`config.mk`:
```
export PLATFORM = asap7
export DESIGN_NAME = vliw_fwd_scoreboard
export DESIGN_NICKNAME = d
export VERILOG_FILES = /design/src/rtl/vliw_pkg.sv /design/src/rtl/vliw_fwd_scoreboard_fwd_sel_lane.sv /design/src/rtl/vliw_fwd_scoreboard.sv
export SDC_FILE = /design/constraint.sdc
export NUM_CORES = 1
export LEC_CHECK = 0
export BUFFER_PORTS_ARGS = -buffer_cell BUFx2_ASAP7_75t_R
export CORE_MARGIN = 1
export CORE_UTILIZATION = 60
export CORNER = BC
export CTS_CLUSTER_SIZE = 16
export DETAILED_ROUTE_END_ITERATION = 10
export PLACE_DENSITY_LB_ADDON = 0.1
export RECOVER_POWER = 25
export REMOVE_ABC_BUFFERS = 1
export SYNTH_ARGS = -nofsm -noshare
export SYNTH_HDL_FRONTEND = slang
export SYNTH_SLANG_ARGS = --single-unit
```
`constraint.sdc`:
```
# times in ps, capacitances in fF
create_clock -name clk -period 359 [get_ports clk]
set_input_delay 17.95 -clock clk [delete_from_list [all_inputs] [get_ports clk]]
set_output_delay 17.95 -clock clk [all_outputs]
set_load 5 [all_outputs]
```
`src/rtl/vliw_pkg.sv`:
```
// Shared types and helpers for the VLIW forwarding/interlock scoreboard.
// Latency: n/a (types, constants and a pure function only).
// Backpressure: n/a.
//
// An entry records one in-flight lane result. Its fields are sized to cover
// every legal module parameterisation. Narrower register and latency fields
// are zero-extended when an entry is loaded.
package vliw_pkg;

    // Forwarding source stage indices.
    localparam int EX  = 0;
    localparam int MEM = 1;
    localparam int WB  = 2;

    // Storage widths of the entry fields. They must be at least REG_W/LAT_W.
    localparam int ENT_REG_W = 8;
    localparam int ENT_LAT_W = 4;

    typedef struct packed {
        logic                 wr;   // entry will write rd
        logic [ENT_REG_W-1:0] rd;   // destination register
        logic [ENT_LAT_W-1:0] lat;  // first stage where the result is forwardable
    } entry_t;

    // Select code for a producer at (stage, lane). 0 is reserved for the
    // register file. Within a stage, higher lanes get smaller codes. At
    // 2 lanes this gives EX:2/1, MEM:4/3, WB:6/5.
    function automatic int sel_encode(input int stage, input int lane, input int lanes);
        return 1 + stage * lanes + (lanes - 1 - lane);
    endfunction

endpackage

```
`src/rtl/vliw_fwd_scoreboard_fwd_sel_lane.sv`:
```
// Per-operand forwarding priority search over all shadow-pipeline entries.
// Latency: purely combinational; sel/hazard are valid in the same cycle as src.
// Backpressure: none; hazard feeds the bundle-wide stall in the parent.
//
// Ports:
//   en     - the owning lane holds a valid instruction. It gates hazard only.
//   src    - source register index being looked up.
//   ent    - all entries, flattened as index stage*LANES + lane.
//   sel    - winning select code. 0 means no match (register file).
//   hazard - the winner's result is not yet forwardable at its current stage.
module fwd_sel_lane
    import vliw_pkg::*;
#(
    parameter int LANES  = 2,
    parameter int STAGES = 3,
    parameter int REG_W  = 5,
    parameter int SEL_W  = 3
) (
    input  logic                          en,
    input  logic [REG_W-1:0]              src,
    input  entry_t [STAGES*LANES-1:0]     ent,
    output logic [SEL_W-1:0]              sel,
    output logic                          hazard
);

    logic [ENT_REG_W-1:0] src_ext;
    logic                 hit_late;

    assign src_ext = ENT_REG_W'(src);

    // Scan from the lowest priority to the highest and let later hits overwrite
    // earlier ones. The oldest stage is scanned first, and within a stage lane 0
    // is scanned first. The last hit left standing is therefore the youngest
    // stage, highest lane.
    always_comb begin
        sel      = '0;
        hit_late = 1'b0;
        for (int s = STAGES - 1; s >= 0; s--) begin
            for (int l = 0; l < LANES; l++) begin
                if (ent[s*LANES+l].wr && (ent[s*LANES+l].rd == src_ext) && (src != '0)) begin
                    sel      = SEL_W'(sel_encode(s, l, LANES));
                    hit_late = (int'(ent[s*LANES+l].lat) > s);
                end
            end
        end
    end

    assign hazard = en & hit_late;

endmodule

```
`src/rtl/vliw_fwd_scoreboard.sv`:
```
// VLIW issue-stage forwarding selector and load-use interlock.
// Latency: fwd_a/fwd_b/stall/issue are combinational; the shadow pipeline advances each clk.
// Backpressure: stall holds decode/fetch. A stalled or flushed cycle pushes a bubble into EX.
//
// Ports:
//   clk, rst_n      - rising-edge clock; async active-low reset (release synchronised upstream)
//   dec_valid/wr    - per-lane valid and write-enable of the decode bundle
//   dec_rs1/rs2/rd  - per-lane register indices, lane i at [i*REG_W +: REG_W]
//   dec_lat         - per-lane first forwardable stage (0 = ALU, 1 = load), clamped to STAGES-1
//   flush           - kill all in-flight entries; suppresses issue and stall this cycle
//   issue, stall    - bundle enters EX / decode must hold
//   fwd_a, fwd_b    - per-lane operand selects, lane i at [i*SEL_W +: SEL_W]
//   stall_cnt       - saturating count of stalled cycles
module vliw_fwd_scoreboard
    import vliw_pkg::*;
#(
    parameter int LANES  = 2,
    parameter int STAGES = 3,
    parameter int REG_W  = 5,
    parameter int LAT_W  = 2,
    parameter int SEL_W  = $clog2(STAGES * LANES + 1),
    parameter int CNT_W  = 16
) (
    input  logic                     clk,
    input  logic                     rst_n,
    input  logic [LANES-1:0]         dec_valid,
    input  logic [LANES*REG_W-1:0]   dec_rs1,
    input  logic [LANES*REG_W-1:0]   dec_rs2,
    input  logic [LANES*REG_W-1:0]   dec_rd,
    input  logic [LANES-1:0]         dec_wr,
    input  logic [LANES*LAT_W-1:0]   dec_lat,
    input  logic                     flush,
    output logic                     issue,
    output logic                     stall,
    output logic [LANES*SEL_W-1:0]   fwd_a,
    output logic [LANES*SEL_W-1:0]   fwd_b,
    output logic [CNT_W-1:0]         stall_cnt
);

    localparam int NENT = STAGES * LANES;

    entry_t [NENT-1:0]  ent_q;
    entry_t [LANES-1:0] dec_ent;
    logic   [LANES-1:0] haz_a;
    logic   [LANES-1:0] haz_b;

    // Build the entries this bundle would push into EX. Latencies beyond the
    // last stage are clamped so that such a producer still becomes forwardable
    // at WB instead of interlocking forever.
    always_comb begin
        dec_ent = '0;
        for (int l = 0; l < LANES; l++) begin
            dec_ent[l].wr = dec_valid[l] & dec_wr[l];
            dec_ent[l].rd = ENT_REG_W'(dec_rd[l*REG_W +: REG_W]);
            if (int'(dec_lat[l*LAT_W +: LAT_W]) >= STAGES) begin
                dec_ent[l].lat = ENT_LAT_W'(STAGES - 1);
            end else begin
                dec_ent[l].lat = ENT_LAT_W'(dec_lat[l*LAT_W +: LAT_W]);
            end
        end
    end

    // One search per lane and operand. Only registered entries are searched,
    // so a lane never sees a same-bundle producer. Within a bundle, reads
    // happen before writes.
    for (genvar g = 0; g < LANES; g++) begin : g_lane
        fwd_sel_lane #(
            .LANES  (LANES),
            .STAGES (STAGES),
            .REG_W  (REG_W),
            .SEL_W  (SEL_W)
        ) u_sel_a (
            .en     (dec_valid[g]),
            .src    (dec_rs1[g*REG_W +: REG_W]),
            .ent    (ent_q),
            .sel    (fwd_a[g*SEL_W +: SEL_W]),
            .hazard (haz_a[g])
        );

        fwd_sel_lane #(
            .LANES  (LANES),
            .STAGES (STAGES),
            .REG_W  (REG_W),
            .SEL_W  (SEL_W)
        ) u_sel_b (
            .en     (dec_valid[g]),
            .src    (dec_rs2[g*REG_W +: REG_W]),
            .ent    (ent_q),
            .sel    (fwd_b[g*SEL_W +: SEL_W]),
            .hazard (haz_b[g])
        );
    end

    // Flush overrides the interlock. The bundle is being discarded anyway, so
    // holding decode would only delay the redirect.
    assign stall = ((|haz_a) | (|haz_b)) & ~flush;
    assign issue = (|dec_valid) & ~stall & ~flush;

    // Shadow pipeline. Entries leaving the last stage are dropped because the
    // register file write-through already covers them.
    always_ff @(posedge clk or negedge rst_n) begin
        if (!rst_n) begin
            ent_q <= '0;
        end else if (flush) begin
            ent_q <= '0;
        end else begin
            for (int s = STAGES - 1; s >= 1; s--) begin
                for (int l = 0; l < LANES; l++) begin
                    ent_q[s*LANES+l] <= ent_q[(s-1)*LANES+l];
                end
            end
            for (int l = 0; l < LANES; l++) begin
                ent_q[EX*LANES+l] <= issue ? dec_ent[l] : '0;
            end
        end
    end

    // Saturating stall-cycle counter. Only reset clears it.
    always_ff @(posedge clk or negedge rst_n) begin
        if (!rst_n) begin
            stall_cnt <= '0;
        end else if (stall && (stall_cnt != '1)) begin
            stall_cnt <= stall_cnt + 1'b1;
        end
    end

endmodule

```
==> results of run 1 <==
-- worst max-delay path: cells and delay by family (launching register included) --
kind	cells	cell delay, ps
AND/OR/NAND/NOR	4	105
flip-flops	1	58
AO/OA/AOI/OAI	2	45
buffers and inverters	2	39
XOR/XNOR	1	30
-- metal layers --
metal / GRT usage / vias to the layer above / part of all wire
M3: 0.228 / 353 / 0.49
M7: 0 / - / 0
M5: 0.0492 / 0 / 0.053
M4: 0.0350 / 78 / 0.11
M2: 0.245 / 2950 / 0.34
M6: 0 / 0 / 0
M1: - / 1932 / -
-- layout make-up --
cell class	instances	area [sq um]
Inverter	37	1.63
Timing Repair Buffer	149	11.8
Fill cell	658	34.3
Tap cell	82	2.39
Clock inverter	2	0.146
Sequential cell	64	24.3
Tie cell	64	2.80
Clock buffer	14	1.59
Multi-Input combinational cell	355	44.2
-- layout by cell type (no fill, tap or decap), types with 2 or more instances in the layout --
cell type    count
BUFx4            9
INVx1           36
OAI21x1          2
AND4x1          27
BUFx2          109
NAND2x1         14
OR2x2            5
AND3x2           4
OR3x1            6
AOI21x1          4
OA21x2           8
BUFx6f           6
AND2x2          18
NAND3x2          3
OA31x2           2
AO32x1           3
OR4x2            6
NOR2x1          46
AO21x1          10
DFFASRHQNx1     64
BUFx8            3
OA211x2          8
XOR2x2          50
AND3x1          23
NAND3x1          5
OR4x1           18
NAND2x2          2
AO211x2          2
TIEHIx1         64
XNOR2x2         48
AND5x1           2
BUFx3           36
OR5x1            7
XNOR2x1         20
AOI22x1          5
INVx3            2
OA22x2           2
-- registers in the layout, summed over array words and instances, names as in the netlist --
signal and count:
ent_q 48, stall_cnt 16
-- metrics by stage --
step | power (mW) | setup WS, ps
after global routing | 0.671 | 1.88
final | 0.651 | 8.33
after global placement | 0.431 | 23.8
after floorplan | 0.376 | 12.3
after detailed placement | 0.433 | 21.6
after CTS | 0.649 | 1.37
-- where the power goes --
| group | internal (mW) | switching [mW] | total (mW) |
|---|---|---|---|
| registers | 0.202 | 0.0232 | 0.225 |
| clock network | 0.107 | 0.0970 | 0.204 |
| logic | 0.114 | 0.108 | 0.222 |
-- cell families after synthesis --
logic type,after synthesis,share of synthesized area
XOR/XNOR,118,0.257
flip-flops,64,0.324
AND/OR/NAND/NOR,189,0.253
buffers and inverters,84,0.0861
other,1,0.000584
AO/OA/AOI/OAI,48,0.0795
-- what timing repair did --
item | in CTS | in global routing
pin swaps | 1 | 5
cloned | 0 | 0
hold buffers | 38 | 0
setup endpoints to repair | 2 | 1
setup buffers | 24 | 14
gates resized for setup | 4 | 5
hold endpoints to repair | 16 | 0
-- worst min-delay path by stage --
stage	startpoint	endpoint	slack, ps	depth (start not counted)
final	dec_rd[4]	ent_q[8]$_DFF_PN0_	5	4
after global placement	dec_lat[0]	ent_q[0]$_DFF_PN0_	29	2
after detailed placement	dec_lat[0]	ent_q[0]$_DFF_PN0_	30	2
after CTS	dec_rd[2]	ent_q[6]$_DFF_PN0_	4	4
after global routing	dec_rd[0]	ent_q[4]$_DFF_PN0_	2	4
after floorplan	rst_n	ent_q[0]$_DFF_PN0_	1	0
==> summary.txt, run 1 <==
STA
  – Skew final: 3.28 ps
  – Hold Worst Slack: 5.39 ps
  – Setup-failing EPs final: 0
  – Fmax: 2.85 GHz
  – Total negative slack: 0 ps
  – Slew headroom: 0.270
  – Final Cycle Share: 0.977
  – Slew Limit Fails: 0
  – Tmin final: 351 ps
  – RSZ-0062 raised after global routing: no
  – Final Hold Fails: 0
  – Worst-Margin Slew: 234 ps

Detailed routing
  – # DRC: 0
  – Routed vias: 5,313
  – DR iter-0 viols: 116
  – Drt pass-1 iters: 4
  – DRT Wirelength: 1.59 mm
  – Vias/cell: 6.93
  – Routed length per instance: 2.07 um
  – M3 wire length: 784 um
  – Antenna-violating nets left: 0
  – Routed wl M4: 175 um
  – M2 WL: 544 um

Synthesis
  – Cell type with the largest total area after synthesis: DFFASRHQNx1
  – Commonest cells post-synth: DFFASRHQNx1 (64), XOR2x2 (50), XNOR2x2 (48), NOR2x1 (46), INVx1 (36)
  – Mapped cell area: 74.9 sq um
  – Sequential cell area fraction in the yosys report: 0.324
  – Yosys reg bits: 64
  – Cells after Synth: 504
  – Netlist cell types: 42
  – Most frequent cell after synthesis: DFFASRHQNx1
  – Main synth FF type: DFFASRHQNx1
  – Async SR Flop Fraction: 1.00
  – Synth top area share: 0.324
  – Synth warn: 1
  – Syn_area_per_cell: 0.149 sq um
  – Synth top area cells: DFFASRHQNx1 (32%), XOR2x2 (11%), XNOR2x2 (10%)

Setup path
  – Max incr delay on CP: 58 ps
  – Worst r2r dst: stall_cnt[9]$_DFFE_PN0P_
  – R2R Path Start: stall_cnt[1]$_DFFE_PN0P_
  – CP Capture Point: stall
  – Crit start category: flop
  – Worst Setup End Kind: primary output
  – Critical path type: flop to primary output
  – Cell breakdown of the critical path: XNOR2x2 -> OR4x1 -> OR4x2 -> AND4x1 -> OR4x1 -> AO211x2 -> AO32x1 -> BUFx6f -> BUFx6f
  – CP Launch Point: ent_q[34]$_DFF_PN0_
  – R2r setup slk: 28 ps
  – Slowest CP cell: DFFASRHQNx1
  – Crit path max fanout: 18
  – Crit path DAT: 333 ps
  – Cell count of the worst reg-to-reg path: 8
  – Worst EP required: 341 ps

Global routing
  – Vias in the first global route: 4,985
  – Largest net degree at the start of global routing: 65
  – Total GRT Usage: 0.113
  – Grt total ovfl: 0
  – First-pass GRT wire length: 2.47 mm

Cells and area
  – N_diodes: 0
  – Share of post-route cells with drive strength above 1: 0.476
  – Area grow syn2layout: 18.6%
  – Final net count: 721
  – Final Util: 0.721
  – Finished Cell Area: 88.8 sq um
  – Non-Filler Instances: 767

Clock network
  – H-tree depth: 3
  – Clock sinks: 64
  – TritonCTS buffer count: 9
  – Root buf cell: BUFx4
  – CTS tree: done
  – Clock transition at the registers of the reported paths: 16 ps
  – Clock latency at the later pin of the worst-skew pair: 48 ps
  – Clock Path Buffers: 2

Run status
  – Status: completed

Job
  – Maxcap violations: 0

Worst hold path
  – Hold WC Path Type: primary input to flop

Pwr
  – Power Dens Cells: 7330 nW/um^2
  – Max VDD drop: 3850 uV
  – Leakage: 56.2 nW

Floorplanning
  – Core footprint: 123 sq um
  – Die H: 13.2 um
  – Die W: 13.2 um
  – Initial core utilization: 0.608
  – IO Pins: 71
  – Die Area: 173 sq um
  – Cell Rows: 41

Place
  – PortBufs: 70
  – Global placement routability congestion: 0.641
  – Dpl cells: 675
  – Area after DPL: 80.6 sq um
  – Post-DP HPWL: 1.20 mm
No activity file was read; power rests on OpenSTA's default activity.
==> run 2: changes to the inputs <==
--- a/config.mk
+++ b/config.mk
@@ -5,7 +5,7 @@
 export SDC_FILE = /design/constraint.sdc
 export NUM_CORES = 1
 export LEC_CHECK = 0
-export BUFFER_PORTS_ARGS = -buffer_cell BUFx2_ASAP7_75t_R
+export BUFFER_PORTS_ARGS = -buffer_cell BUFx4_ASAP7_75t_R
 export CORE_MARGIN = 1
 export CORE_UTILIZATION = 60
 export CORNER = BC
==> summary.txt, run 2 (same netlist as run 1, synthesis figures left out) <==
Cells and area
  – Largest reg by FF count: ent_q
  – Non-Filler Instances: 767
  – Share of post-route cells with drive strength above 1: 0.476
  – N_diodes: 0
  – Final net count: 721
  – Max reg flops: 48
  – Commonest non-fill, non-tap cell in the layout: BUFx4
  – Most frequent cells in the layout: BUFx4 (77), DFFASRHQNx1 (64), TIEHIx1 (64), XOR2x2 (50), XNOR2x2 (48)
  – Final Util: 0.738
  – Area grow syn2layout: 21.4%
  – Top Registers: ent_q (48), stall_cnt (16)

Clock network
  – H-tree depth: 3
  – Root buf cell: BUFx4
  – CTS tree: done
  – Clock Path Buffers: 2
  – Clock latency at the later pin of the worst-skew pair: 48 ps
  – Clock sinks: 64
  – Clock transition at the registers of the reported paths: 16 ps
  – TritonCTS buffer count: 9

STA
  – Slew Limit Fails: 0
  – Total negative slack: 0 ps
  – RSZ-0062 raised after global routing: no
  – Skew final: 3.56 ps
  – Final Cycle Share: 0.967
  – Setup-failing EPs final: 0
  – Worst-Margin Slew: 221 ps
  – Tmin final: 347 ps
  – Final Hold Fails: 0
  – Fmax: 2.88 GHz
  – Slew headroom: 0.310

Setup path
  – R2R Path Start: ent_q[20]$_DFF_PN0_
  – Cell count of the worst reg-to-reg path: 13
  – Crit path max fanout: 16
  – Worst Setup End Kind: primary output
  – Crit start category: flop
  – Critical path type: flop to primary output
  – Worst EP required: 341 ps
  – CP Launch Point: ent_q[31]$_DFF_PN0_
  – Crit path DAT: 329 ps
  – CP Capture Point: stall
  – Worst r2r dst: stall_cnt[3]$_DFFE_PN0P_
  – R2r setup slk: 28 ps

Floorplanning
  – Die H: 13.2 um
  – Cell Rows: 41
  – Die W: 13.2 um
  – Die Area: 173 sq um
  – IO Pins: 71
  – Initial core utilization: 0.608
  – Core footprint: 123 sq um

Detailed routing
  – Vias/cell: 6.95
  – # DRC: 0
  – DR iter-0 viols: 98
  – DRT Wirelength: 1.64 mm
  – Routed vias: 5,334
  – Routed length per instance: 2.13 um
  – Drt pass-1 iters: 4
  – Antenna-violating nets left: 0

Pwr
  – Leakage: 59.0 nW
  – Power Dens Cells: 7490 nW/um^2
  – Max VDD drop: 4250 uV

Job
  – Maxcap violations: 0

Run status
  – Status: completed

Global routing
  – GR Util M2: 0.255
  – Total GRT Usage: 0.117
  – M4 Usage GRT: 0.0395
  – M3 usage: 0.242
  – Largest net degree at the start of global routing: 65
  – First-pass GRT wire length: 2.53 mm
  – Grt total ovfl: 0
  – Vias in the first global route: 4,854
  – Gr busiest metal: M2

Worst hold path
  – Hold WC Path Type: primary input to flop

Place
  – PortBufs: 70
  – Dpl cells: 675
  – Global placement routability congestion: 0.626
  – Post-DP HPWL: 1.20 mm
run 2: worst min-delay path by stage:
| stage | endpoint | startpoint | slack, ps | depth (start not counted) |
|---|---|---|---|---|
| floorplan | ent_q[0]$_DFF_PN0_ | rst_n | 1 | 0 |
| global placement | ent_q[65]$_DFF_PN0_ | ent_q[39]$_DFF_PN0_ | 33 | 1 |
| detailed placement | ent_q[65]$_DFF_PN0_ | ent_q[39]$_DFF_PN0_ | 34 | 1 |
| CTS | ent_q[60]$_DFF_PN0_ | rst_n | 0.9 | 2 |
| global route | ent_q[33]$_DFF_PN0_ | flush | 6 | 2 |
| finish | ent_q[33]$_DFF_PN0_ | flush | 8 | 2 |
run 2: metal layers:
metal / vias to the layer above / wire length, um
M2: 2954 / 533
M6: 0 / 0
M1: 1933 / -
M5: 0 / 58
M4: 69 / 204
M3: 378 / 839
M7: - / 0
run 2: cell type report:
type,count,area [sq um]
timing repair buffer,149,13.8
multi-input combinational,355,44.2
fill,659,32.2
clock buffer,13,1.63
tie,64,2.80
clock inverter,3,0.262
sequential,64,24.3
inverter,37,1.63
tap,82,2.39
run 2: power by group:
part / internal (mW) / leakage [nW] / total, mW / switching, mW
clock network: 0.118 / 1.53 / 0.221 / 0.103
registers: 0.202 / 6.93 / 0.226 / 0.0237
logic: 0.126 / 50.6 / 0.234 / 0.108
run 2: what timing repair did:
action,4_1_cts,5_1_grt
pin swaps,1,6
resized for setup,4,4
setup endpoints to repair,2,1
setup buffers,22,15
hold buffers,40,0
hold endpoints to repair,73,0
run 2: through the flow:
| stage | hold slack, ps | worst slack [ps] | total power, mW | instance area (sq um) |
|---|---|---|---|---|
| floorplan | 1.05 | 12.3 | 0.376 | 72.8 |
| global placement | 32.9 | 27.1 | 0.443 | 82.6 |
| detailed placement | 33.7 | 26.6 | 0.446 | 82.6 |
| CTS | 0.898 | 0.946 | 0.681 | 89.7 |
| global route | 6.13 | 5.25 | 0.701 | 90.9 |
| finish | 8.04 | 11.8 | 0.681 | 90.9 |
run 2: worst max-delay path: stages, from the launching register on:
cell         delay, ps
DFFASRHQNx1         59
XNOR2x1             22
OR4x1               29
OR4x2               40
AND4x1              16
OR4x1               28
AO211x2             19
AO32x1              26
BUFx6f              17
BUFx6f              18
==> run 3: changes to the inputs <==
--- a/config.mk
+++ b/config.mk
@@ -7,7 +7,7 @@
 export LEC_CHECK = 0
 export BUFFER_PORTS_ARGS = -buffer_cell BUFx4_ASAP7_75t_R
 export CORE_MARGIN = 1
-export CORE_UTILIZATION = 60
+export CORE_UTILIZATION = 40
 export CORNER = BC
 export CTS_CLUSTER_SIZE = 16
 export DETAILED_ROUTE_END_ITERATION = 10
==> summary.txt, run 3 (same netlist as run 1, synthesis figures left out) <==
Run status
  – Status: completed

Cells and area
  – Commonest non-fill, non-tap cell in the layout: BUFx4
  – Register area: 24.3 sq um
  – Non-Filler Instances: 794
  – Finished Cell Area: 92.4 sq um
  – Largest reg by FF count: ent_q
  – Area grow syn2layout: 23.4%
  – Final Util: 0.503
  – Fillers: 990
  – N_diodes: 0
  – Final net count: 730
  – Most frequent cells in the layout: BUFx4 (77), DFFASRHQNx1 (64), TIEHIx1 (64), XOR2x2 (50), XNOR2x2 (48)
  – Share of post-route cells with drive strength above 1: 0.481
  – Multi-input gate area in the final layout: 44.1 sq um
  – Top Registers: ent_q (48), stall_cnt (16)
  – Max reg flops: 48

Setup path
  – Critical path type: flop to primary output
  – Cell breakdown of the critical path: BUFx3 -> XNOR2x2 -> OR4x1 -> OR4x1 -> NAND2x1 -> OR3x1 -> AO211x2 -> AOI22x1 -> OA211x2 -> BUFx4
  – Crit path max fanout: 5
  – Crit path DAT: 329 ps
  – Cell count of the worst reg-to-reg path: 12
  – Crit path buffers/inverters: 2
  – Crit start category: flop
  – Cell mode on critical path: OR4x1
  – CP Launch Point: ent_q[44]$_DFF_PN0_
  – Max incr delay on CP: 51 ps
  – Slowest CP cell: DFFASRHQNx1
  – Worst EP required: 341 ps
  – Crit path max-delay family: simple AND/OR/NAND/NOR gates
  – Worst r2r dst: stall_cnt[8]$_DFFE_PN0P_
  – R2r setup slk: 28 ps
  – Worst Setup End Kind: primary output
  – R2R Path Start: ent_q[44]$_DFF_PN0_

Floorplanning
  – IO Pins: 71
  – Die W: 15.7 um
  – Die H: 15.7 um
  – Cell Rows: 50
  – Initial core utilization: 0.408
  – Die Area: 246 sq um
  – Core footprint: 184 sq um

Detailed routing
  – DRT Wirelength: 1.77 mm
  – DR iter-0 viols: 108
  – Routed vias: 5,315
  – # DRC: 0
  – Drt pass-1 iters: 4
  – Antenna-violating nets left: 0
  – Vias/cell: 6.69
  – Routed length per instance: 2.23 um

Global routing
  – Vias in the first global route: 4,879
  – First-pass GRT wire length: 2.68 mm
  – Largest net degree at the start of global routing: 65
  – Total GRT Usage: 0.0890
  – Grt total ovfl: 0

Pwr
  – Max VDD drop: 2380 uV
  – Power Dens Cells: 7440 nW/um^2
  – Leakage: 60.3 nW

Worst hold path
  – Worst Hold Endpoint: ent_q[64]$_DFF_PN0_
  – Hold path startpoint: flush
  – Hold Path Depth: 2
  – Hold WC Path Type: primary input to flop

Place
  – Global placement routability congestion: 0.627
  – PortBufs: 70
  – Dpl cells: 695
  – Setup WS pre-CTS: 29.4 ps
  – Post-DP HPWL: 1.34 mm
  – Area after DPL: 83.4 sq um

STA
  – Slew Limit Fails: 0
  – Setup-failing EPs final: 0
  – Fin worst setup slack: 12.5 ps
  – Final Cycle Share: 0.965
  – Slew headroom: 0.211
  – Fmax: 2.89 GHz
  – Final Hold Fails: 0
  – Worst-Margin Slew: 252 ps
  – Total negative slack: 0 ps
  – Skew final: 3.82 ps
  – RSZ-0062 raised after global routing: no
  – Tmin final: 346 ps

Clock network
  – Root buf cell: BUFx4
  – Clock latency at the later pin of the worst-skew pair: 48 ps
  – Clock transition at the registers of the reported paths: 18 ps
  – Clock Path Buffers: 2
  – CTS tree: done
  – H-tree depth: 3
  – Clock sinks: 64
  – TritonCTS buffer count: 9

Job
  – Maxcap violations: 0
==> run 3: per-stage QoR <==
step	hold slack (ps)	total power, mW
2_1_floorplan	1.05	0.376
5_1_grt	7.10	0.710
4_1_cts	2.49	0.689
3_5_place_dp	33.2	0.447
6_report	9.50	0.687
3_3_place_gp	33.0	0.445
==> run 3: what timing repair did <==
| action | 4_1_cts | 5_1_grt |
|---|---|---|
| hold endpoints to repair | 52 | 15 |
| setup buffers | 32 | 11 |
| resized for setup | 2 | 2 |
| hold buffers | 39 | 1 |
| pin swaps | 3 | 3 |
| endpoints found under the setup margin | 2 | 1 |
==> run 3: layout make-up <==
cell class,count,share of cell area
flip-flops and latches,64,0.263
tie cells,64,0.0303
clock buffers,13,0.0177
clock inverters,3,0.00284
multi-input cells,355,0.478
repair buffers,158,0.160
inverters,37,0.0177
well taps,100,0.0316
==> run 3: worst register-to-register path, stage delays in order (launching register included) <==
cell and delay (ps):
DFFASRHQNx1 51, BUFx3 19, XNOR2x2 24, OR4x1 26, OR4x1 40, NAND2x1 16
OR3x1 14, AO211x2 24, AO32x1 23, BUFx6f 17, BUFx3 21, AND4x1 23
XNOR2x2 21
==> run 3: worst max-delay path by stage <==
stage	end	slack [ps]	cells after the start
global placement	issue	33	9
CTS	stall	0.6	10
detailed placement	issue	29	9
finish	issue	13	10
global route	issue	1	10
floorplan	stall_cnt[11]$_DFFE_PN0P_	12	9
==> run 3: per-layer routing <==
metal | vias up | global-route usage | wire length [um]
M1 | 1949 | - | -
M2 | 3030 | 0.209 | 721
M3 | 282 | 0.178 | 869
M4 | 54 | 0.0234 | 125
M5 | 0 | 0.0230 | 53
M6 | 0 | 0 | 0
M7 | - | 0 | 0
==> run 3: power by group <==
| group | leakage [nW] | internal, mW | switching (mW) |
|---|---|---|---|
| clock | 1.53 | 0.118 | 0.107 |
| combinational | 51.8 | 0.128 | 0.110 |
| sequential | 6.93 | 0.202 | 0.0219 |
| total | 60.3 | 0.448 | 0.239 |
